<file path="src/rtl/gpio_irq_sequencer.sv">
// rtl/gpio_irq_sequencer.sv - Avalon-MM master that configures a prog_gpio and services its interrupt
// Optional feature macro: GPIO_SEQ_TIMESTAMP_EN (adds evt_time and a free-running cycle counter)
// Ports:
//   clk, reset_n                  clock, asynchronous active-low reset
//   start, stop                   pulses: (re)configure and arm / disarm
//   cfg_enable, cfg_mask, cfg_pol values written to GPIO enable (4), mask (8), polarity (12)
//   avm_write, avm_address,
//   avm_writedata, avm_readdata   Avalon-MM master port to the GPIO (zero wait state reads)
//   irq                           GPIO interrupt
//   evt_valid, evt_data, evt_ready event stream carrying captured GPIO input values
//   busy                          sequencer not idle
//   evt_time                      cycle count when irq was seen (macro builds only)
//   evt_count                     number of accepted events, wrapping
module gpio_irq_sequencer #(
    parameter int DW       = 32,
    parameter int CNT_W    = 16,
    parameter int HOLD_CYC = 2
) (
    input  logic             clk,
    input  logic             reset_n,
    input  logic             start,
    input  logic             stop,
    input  logic [DW-1:0]    cfg_enable,
    input  logic [DW-1:0]    cfg_mask,
    input  logic [DW-1:0]    cfg_pol,
    output logic             avm_write,
    output logic [4:0]       avm_address,
    output logic [DW-1:0]    avm_writedata,
    input  logic [DW-1:0]    avm_readdata,
    input  logic             irq,
    output logic             evt_valid,
    output logic [DW-1:0]    evt_data,
    input  logic             evt_ready,
    output logic             busy,
`ifdef GPIO_SEQ_TIMESTAMP_EN
    output logic [31:0]      evt_time,
`endif
    output logic [CNT_W-1:0] evt_count
);

    localparam logic [3:0] S_IDLE   = 4'd0;
    localparam logic [3:0] S_POL    = 4'd1;
    localparam logic [3:0] S_EN     = 4'd2;
    localparam logic [3:0] S_MASK   = 4'd3;
    localparam logic [3:0] S_CLR    = 4'd4;
    localparam logic [3:0] S_HOLD   = 4'd5;
    localparam logic [3:0] S_WAIT   = 4'd6;
    localparam logic [3:0] S_READ   = 4'd7;
    localparam logic [3:0] S_PUSH   = 4'd8;
    localparam logic [3:0] S_ACK    = 4'd9;
    localparam logic [3:0] S_DISARM = 4'd10;

    localparam int HW = (HOLD_CYC > 1) ? $clog2(HOLD_CYC) : 1;

    logic [3:0]    state;
    logic [3:0]    state_nx;
    logic [HW-1:0] hold_cnt;
    logic          hold_done;
    logic          stop_pend;

    assign hold_done = (hold_cnt == HW'(HOLD_CYC - 1));

    always_comb begin
        state_nx = state;
        case (state)
            S_IDLE:   if (start && !stop) state_nx = S_POL;
            S_POL:    state_nx = S_EN;
            S_EN:     state_nx = S_MASK;
            S_MASK:   state_nx = S_CLR;
            S_CLR:    state_nx = S_HOLD;
            S_HOLD: begin
                if (stop || stop_pend) state_nx = S_DISARM;
                else if (hold_done)    state_nx = S_WAIT;
            end
            S_WAIT: begin
                if (stop)       state_nx = S_DISARM;
                else if (start) state_nx = S_POL;
                else if (irq)   state_nx = S_READ;
            end
            S_READ:   state_nx = S_PUSH;
            // evt_valid is high for the whole of PUSH, so ready alone completes the handshake
            S_PUSH:   if (evt_ready) state_nx = S_ACK;
            S_ACK:    state_nx = (stop || stop_pend) ? S_DISARM : S_HOLD;
            S_DISARM: state_nx = S_IDLE;
            default:  state_nx = S_IDLE;
        endcase
    end

    // A stop that arrives while the sequencer cannot leave immediately is parked here
    // and honoured at the next HOLD/ACK decision point; a reconfigure discards it.
    always_ff @(posedge clk or negedge reset_n) begin
        if (!reset_n) begin
            stop_pend <= 1'b0;
        end else if (state_nx == S_IDLE || state_nx == S_POL) begin
            stop_pend <= 1'b0;
        end else if (stop && state != S_IDLE) begin
            stop_pend <= 1'b1;
        end
    end

    always_ff @(posedge clk or negedge reset_n) begin
        if (!reset_n) begin
            hold_cnt <= '0;
        end else if (state == S_HOLD) begin
            hold_cnt <= hold_cnt + HW'(1);
        end else begin
            hold_cnt <= '0;
        end
    end

    // Bus and stream outputs are registered from the next state so they line up
    // exactly with the state they belong to.
    always_ff @(posedge clk or negedge reset_n) begin
        if (!reset_n) begin
            state         <= S_IDLE;
            busy          <= 1'b0;
            evt_valid     <= 1'b0;
            evt_data      <= '0;
            evt_count     <= '0;
            avm_write     <= 1'b0;
            avm_address   <= '0;
            avm_writedata <= '0;
        end else begin
            state         <= state_nx;
            busy          <= (state_nx != S_IDLE);
            evt_valid     <= (state_nx == S_PUSH);
            avm_write     <= 1'b0;
            avm_address   <= '0;
            avm_writedata <= '0;
            case (state_nx)
                S_POL: begin
                    avm_write     <= 1'b1;
                    avm_address   <= 5'd12;
                    avm_writedata <= cfg_pol;
                end
                S_EN: begin
                    avm_write     <= 1'b1;
                    avm_address   <= 5'd4;
                    avm_writedata <= cfg_enable;
                end
                S_MASK: begin
                    avm_write     <= 1'b1;
                    avm_address   <= 5'd8;
                    avm_writedata <= cfg_mask;
                end
                S_CLR, S_ACK: begin
                    avm_write     <= 1'b1;
                    avm_address   <= 5'd16;
                end
                S_DISARM: begin
                    avm_write     <= 1'b1;
                    avm_address   <= 5'd8;
                end
                default: ;
            endcase
            // Address 0 is presented during READ, so readdata is the GPIO input register
            if (state == S_READ) begin
                evt_data <= avm_readdata;
            end
            if (state == S_PUSH && evt_ready) begin
                evt_count <= evt_count + CNT_W'(1);
            end
        end
    end

`ifdef GPIO_SEQ_TIMESTAMP_EN
    logic [31:0] cyc_cnt;

    always_ff @(posedge clk or negedge reset_n) begin
        if (!reset_n) begin
            cyc_cnt  <= '0;
            evt_time <= '0;
        end else begin
            cyc_cnt <= cyc_cnt + 32'd1;
            if (state == S_WAIT && state_nx == S_READ) begin
                evt_time <= cyc_cnt;
            end
        end
    end
`endif

endmodule

</file>
<file path="config.mk">
export PLATFORM = asap7
export DESIGN_NAME = gpio_irq_sequencer
export DESIGN_NICKNAME = d
export VERILOG_FILES = /design/src/rtl/gpio_irq_sequencer.sv
export SDC_FILE = /design/constraint.sdc
export NUM_CORES = 1
export LEC_CHECK = 0
export ABC_AREA = 1
export BUFFER_PORTS_ARGS = -buffer_cell BUFx4_ASAP7_75t_R
export CORE_MARGIN = 1.5
export CORE_UTILIZATION = 52
export CORNER = BC
export CTS_BUF_LIST = BUFx8_ASAP7_75t_R
export DETAILED_ROUTE_END_ITERATION = 10
export GPL_TIMING_DRIVEN = 0
export PLACE_DENSITY = 0.85
export REMOVE_ABC_BUFFERS = 1
export SKIP_CTS_REPAIR_TIMING = 1
export SYNTH_ARGS = -nofsm -noshare
export SYNTH_HDL_FRONTEND = slang
export SYNTH_SLANG_ARGS = --single-unit
export TNS_END_PERCENT = 20
</file>
<file path="constraint.sdc">
# times in ps, capacitances in fF
create_clock -name clk -period 285 [get_ports clk]
set_input_delay 14.25 -clock clk [delete_from_list [all_inputs] [get_ports clk]]
set_output_delay 14.25 -clock clk [all_outputs]
set_load 5 [all_outputs]
</file>
-- Word level (Yosys, flattened, before mapping)
Cells that the tools add are included.
- flip-flop bits (word level): 94
- bits of input ports: 134
- word-level logic and storage cells: 57
- add/subtract/negate cells: 2
- eq/ne operators: 16
- muxes and demuxes: 15
- reduce and logical (&&, ||, !) cells: 14
- operator list (kind ; count):
    32-bit one-hot mux with 3 select lines ; 1
    4-bit one-hot mux with 10 select lines ; 1
    4-bit two-way mux ; 8
    4-bit by 3-bit equality test with 1-bit output (second input constant) ; 5
    4-bit equality test (second input constant) ; 5
    5-bit one-hot mux with 4 select lines ; 1
    16-bit by 1-bit adder with 16-bit output (second input constant) ; 1
    4-bit by 2-bit equality test with 1-bit output (second input constant) ; 4
    4-bit by 1-bit equality test with 1-bit output (second input constant) ; 2
    4-bit zero test ; 2
    4-bit nonzero test ; 2
    6-bit OR reduction ; 1
    1-bit two-way mux ; 4
    2-bit OR reduction ; 2
    1-bit logical AND ; 3
    1-bit logical OR ; 2
    2-bit nonzero test ; 1
    1-bit adder (second input constant) ; 1
    1-bit zero test ; 1

-- Longest topological paths before layout
- word-level depth: 7
- mapped depth: 11

-- Worst setup path after synthesis
No wires, ideal clock.
- kind: register to register
- start: register state[3]
- end: register avm_writedata[10]
- arrival: 207.5 ps
- setup slack: 62.6 ps
- stages on the path, launching flop included: 11
- buffers on the path: 1
- path through: DFFASRHQNx1 INVx3 NAND2x2 NOR3x2 NOR2x1 NAND2x1 NOR2x1 NOR2x2 NAND2x2 BUFx12f OAI21x1
- word-level cells in the longest chain between the ends: 6
- elaborated cells between the ends (all ways): 22
- ends and longest elaborated chain (what ; RTL line ; text):
    start: declaration ; 55 ; logic [3:0] state;
    start signal: assignment ; 124 ; state <= state_nx;
    4-bit two-way mux ; 78 ; else if (irq) state_nx = S_READ;
    4-bit two-way mux ; 77 ; else if (start) state_nx = S_POL;
    4-bit two-way mux ; 76 ; if (stop) state_nx = S_DISARM;
    4-bit one-hot mux with 10 select lines * ; 65 ; case (state)
    4-bit by 2-bit equality test with 1-bit output / 4-bit by 1-bit equality test with 1-bit output (equally long branches) ; 130 ; case (state_nx)
    32-bit one-hot mux with 3 select lines * ; 130 ;
    end signal: assignment ; 134 ; avm_writedata <= cfg_pol;
    end signal: assignment ; 139 ; avm_writedata <= cfg_enable;
    end signal: assignment ; 144 ; avm_writedata <= cfg_mask;
    end: declaration ; 28 ; output logic [DW-1:0] avm_writedata,
Mark *: on every way between the ends. The rest lies on a longest branch, timed or not.
A chain may end at the register's enable or synchronous reset.

-- Final worst setup path
- start: register state[2]
- end: register avm_writedata[11]
- elaborated cells between the ends (all ways): 22
- RTL lines (what ; RTL line ; text):
    4-bit equality test, or another cell as far along ; 65 ;
    4-bit one-hot mux with 10 select lines * ; 65 ;
    net state_nx[1] ; 56 ; logic [3:0] state_nx;
    4-bit by 2-bit equality test with 1-bit output / 4-bit by 1-bit equality test with 1-bit output (equally long branches) ; 130 ;
    32-bit one-hot mux with 3 select lines * ; 130 ;
The timed path passes the listed nets; every way through them passes the cells marked *.

==> results.md <==
* DP HPWL at 1.38 mm
* Synth cell types at 29
* Synthesis warning total at 1
* CTS tree: built
* Worst setup margin at between 0.6 and 0.7 ps
* RR Endpoint: avm_writedata[11]
* Clock Skews at 2.74 ps
* M4 usage at 0.0775
* Core area at 132 um2
* Post-DRT Antenna Nets at 0
* Share of cells above drive strength 1 at 0.468
* WL/cell at 2.16 um
* Post-Syn Instances at 492
* Global-route wire length before repair at roughly 2.6 mm
* Max cap viols at 0
* Predominant post-synthesis flop cell: DFFASRHQNx1
* Clock latency on the worst-skew pair at 42 ps
* Io pins at 222
* Final setup fails at 0
* GR Util M2 at 0.183
* Total grt overflow at 0
* Max-slew violations at 0
* Pin count of the biggest net entering global routing at 93
* Seq/Total Area, Yosys at 0.488
* Net Sw Frac at 0.452
* Synth Area per Inst at 0.145 um2
* Gr usage total at 0.0953
* Vias/cell at between 6 and 7
* Crit Path Category: flip-flop to flip-flop
* Die height at 14.7 um
* GRT busiest layer: M2
* Clock Tree Buf Depth at 2
* Lkg Pwr at approximately 60 nW
* FF-to-FF path depth at 7
* DR pass1 iterations at 4
* Post-Route Utilization at 0.862
* Most common cell after layout, fill and taps aside: BUFx4
* Status: finished clean
* Hold Path Depth at 4
* Most frequent cells in the layout: BUFx4 (219), BUFx2 (179), INVx1 (129)
* Worst setup EP type: flip-flop
* Initial DRC count at 147
* Post-DP Area at 98.0 um2
* Non-filler instance count after layout at 1,068
* Crit path DAT at 311 ps
* Hold Path Sink: avm_writedata[27]
* Sequential share of power at 0.269
* FF-to-FF setup slack at 0.6 ps
* Slew headroom at 0.380
* Slew at the pin closest to its max-slew limit at 199 ps
* Number of H-tree levels at 3
* Max IR drop VDD at roughly 0.011 V
* Final period demand of the worst path at around 280 ps
* Vias in the first global route at 5,381
* PD cells at 26,300 nW/um2
* HP Class: input pin to flip-flop
* Number of CTS-inserted buffers at 9
* Port bufs at 219
* Final estimated routing congestion in global placement at 0.568
* Worst Path Max Fanout at 17
* Hold_sp: cfg_pol[27]
* CTS clk-pin slew, worst paths at 15 ps
* P_int at 0.00164 W
* Dpl cells at 866
* Crit path launch type: flip-flop
* Sw power at 0.00136 W
* Antenna Cells at 0
* Via Count at roughly 6,700
* P&R area growth vs syn at 59.6%
* GR Util M3 at 0.178
* Remaining DRCs at 0
* Starting density of the core at 0.540
* Die width at 14.7 um
* Ys async rst share at 1.00
* Synth Cell Area at 71.4 um2
* Final WL at 2.31 mm
* Die area at 217 um2
* Worst Path Required at 311 ps
* Clock sinks at 92
* Clock Power Share at 0.115
* Root Buffer Master: BUFx8
* Comb pwr share at 0.617
* Final instance area at 114 um2
* Final period util at 0.998
* Hold Vio Cnt, Final at 0
* R2r startpoint: state[2]
* Max Fclk at 3520 MHz
* Synthesis-stage register bit count at 92
* DP Worst Slack at -42.6 ps
* Placement row count at 42
* Nets at 1,113
-- synth_stat cells (2+ instances only) --
cell         number  area (um2)
AND2x2            4       0.350
AND3x1           34        2.97
AO21x1           38        3.32
AOI21x1           7       0.816
AOI22x1          34        4.96
BUFx12f           4        1.05
BUFx2            17        1.24
DFFASRHQNx1      92        34.9
INVx1           130        5.69
INVx3             2       0.146
NAND2x1          15        1.31
NAND2x2           9        1.31
NAND3x1           8        1.28
NAND3x2           2       0.583
NOR2x1           22        1.92
NOR2x2            5       0.729
NOR3x1           10        1.60
OA21x2            2       0.204
OAI21x1          33        3.85
OR4x1             4       0.408
XOR2x2           12        1.92
-- layout make-up --
class                      instances  area [um2]
clock buffer                      10        1.75
clock inverter                     6       0.467
fill                             483        18.2
inverter                         134        6.01
multi-input combinational        246        28.6
sequential                        92        34.9
tap                               84        2.45
tie                               94        4.11
timing repair buffer             402        35.8
-- power groups by stage --
stage               clock, W  combinational [W]  sequential [W]
floorplan                  0            0.00114        0.000809
global placement           0            0.00162        0.000816
detailed placement         0            0.00164        0.000820
CTS                 0.000346            0.00164        0.000809
global route        0.000359            0.00191        0.000813
finish              0.000345            0.00185        0.000805
-- sequential cells by signal, summed over array words and instances, names as in the netlist --
| signal | flops |
|---|---|
| evt_valid | 1 |
| stop_pend | 1 |
| avm_write | 1 |
| busy | 1 |
| state | 4 |
| evt_count | 16 |
| hold_cnt | 1 |
| evt_data | 32 |
| avm_writedata | 32 |
| avm_address | 3 |
-- worst max-delay path, cell delays in order (launching register included) --
cell and delay [ps]:
DFFASRHQNx1 66, NAND2x2 38, NOR2x2 43, AOI21x1 31
NAND3x2 17, NOR2x2 17, NAND2x2 26, OAI21x1 19
-- metrics by stage --
stage                     setup TNS, ps  hold WS [ps]  total power [W]
after CTS                         -2159         -12.5          0.00280
final                                 0         0.509          0.00300
after global placement            -1727          32.6          0.00243
after floorplan                    -414         -2.65          0.00195
after global routing              -8.11        -0.596          0.00308
after detailed placement          -1972          32.8          0.00246
-- how the worst max path moves through the flow --
stage	slack [ps]	cells past startpoint	from	to
floorplan	-13	8	state[0]	avm_writedata[0]
global placement	-41	8	state[0]	avm_writedata[19]
detailed placement	-43	8	state[0]	avm_writedata[27]
CTS	-47	8	state[0]	avm_writedata[27]
global route	-4	7	state[2]	avm_writedata[11]
finish	0.6	7	state[2]	avm_writedata[11]
-- cells by family (layout without fill, tap and decap cells) --
kind of cell / count (synthesis) / after routing / synth area share
buffers and inverters: 155 / 552 / 0.116
XOR/XNOR: 12 / 12 / 0.0269
other: 2 / 94 / 0.00122
flip-flops: 92 / 92 / 0.488
AND/OR/NAND/NOR: 116 / 119 / 0.182
AO/OA/AOI/OAI: 115 / 115 / 0.186
-- per-layer routing --
metal  wire length [um]  vias to the layer above
M1                    -                     2418
M2                  679                     3519
M3                 1090                      704
M4                  430                      105
M5                  108                        0
M6                    0                        0
M7                    0                        -
(Power assumes the default switching activity.)
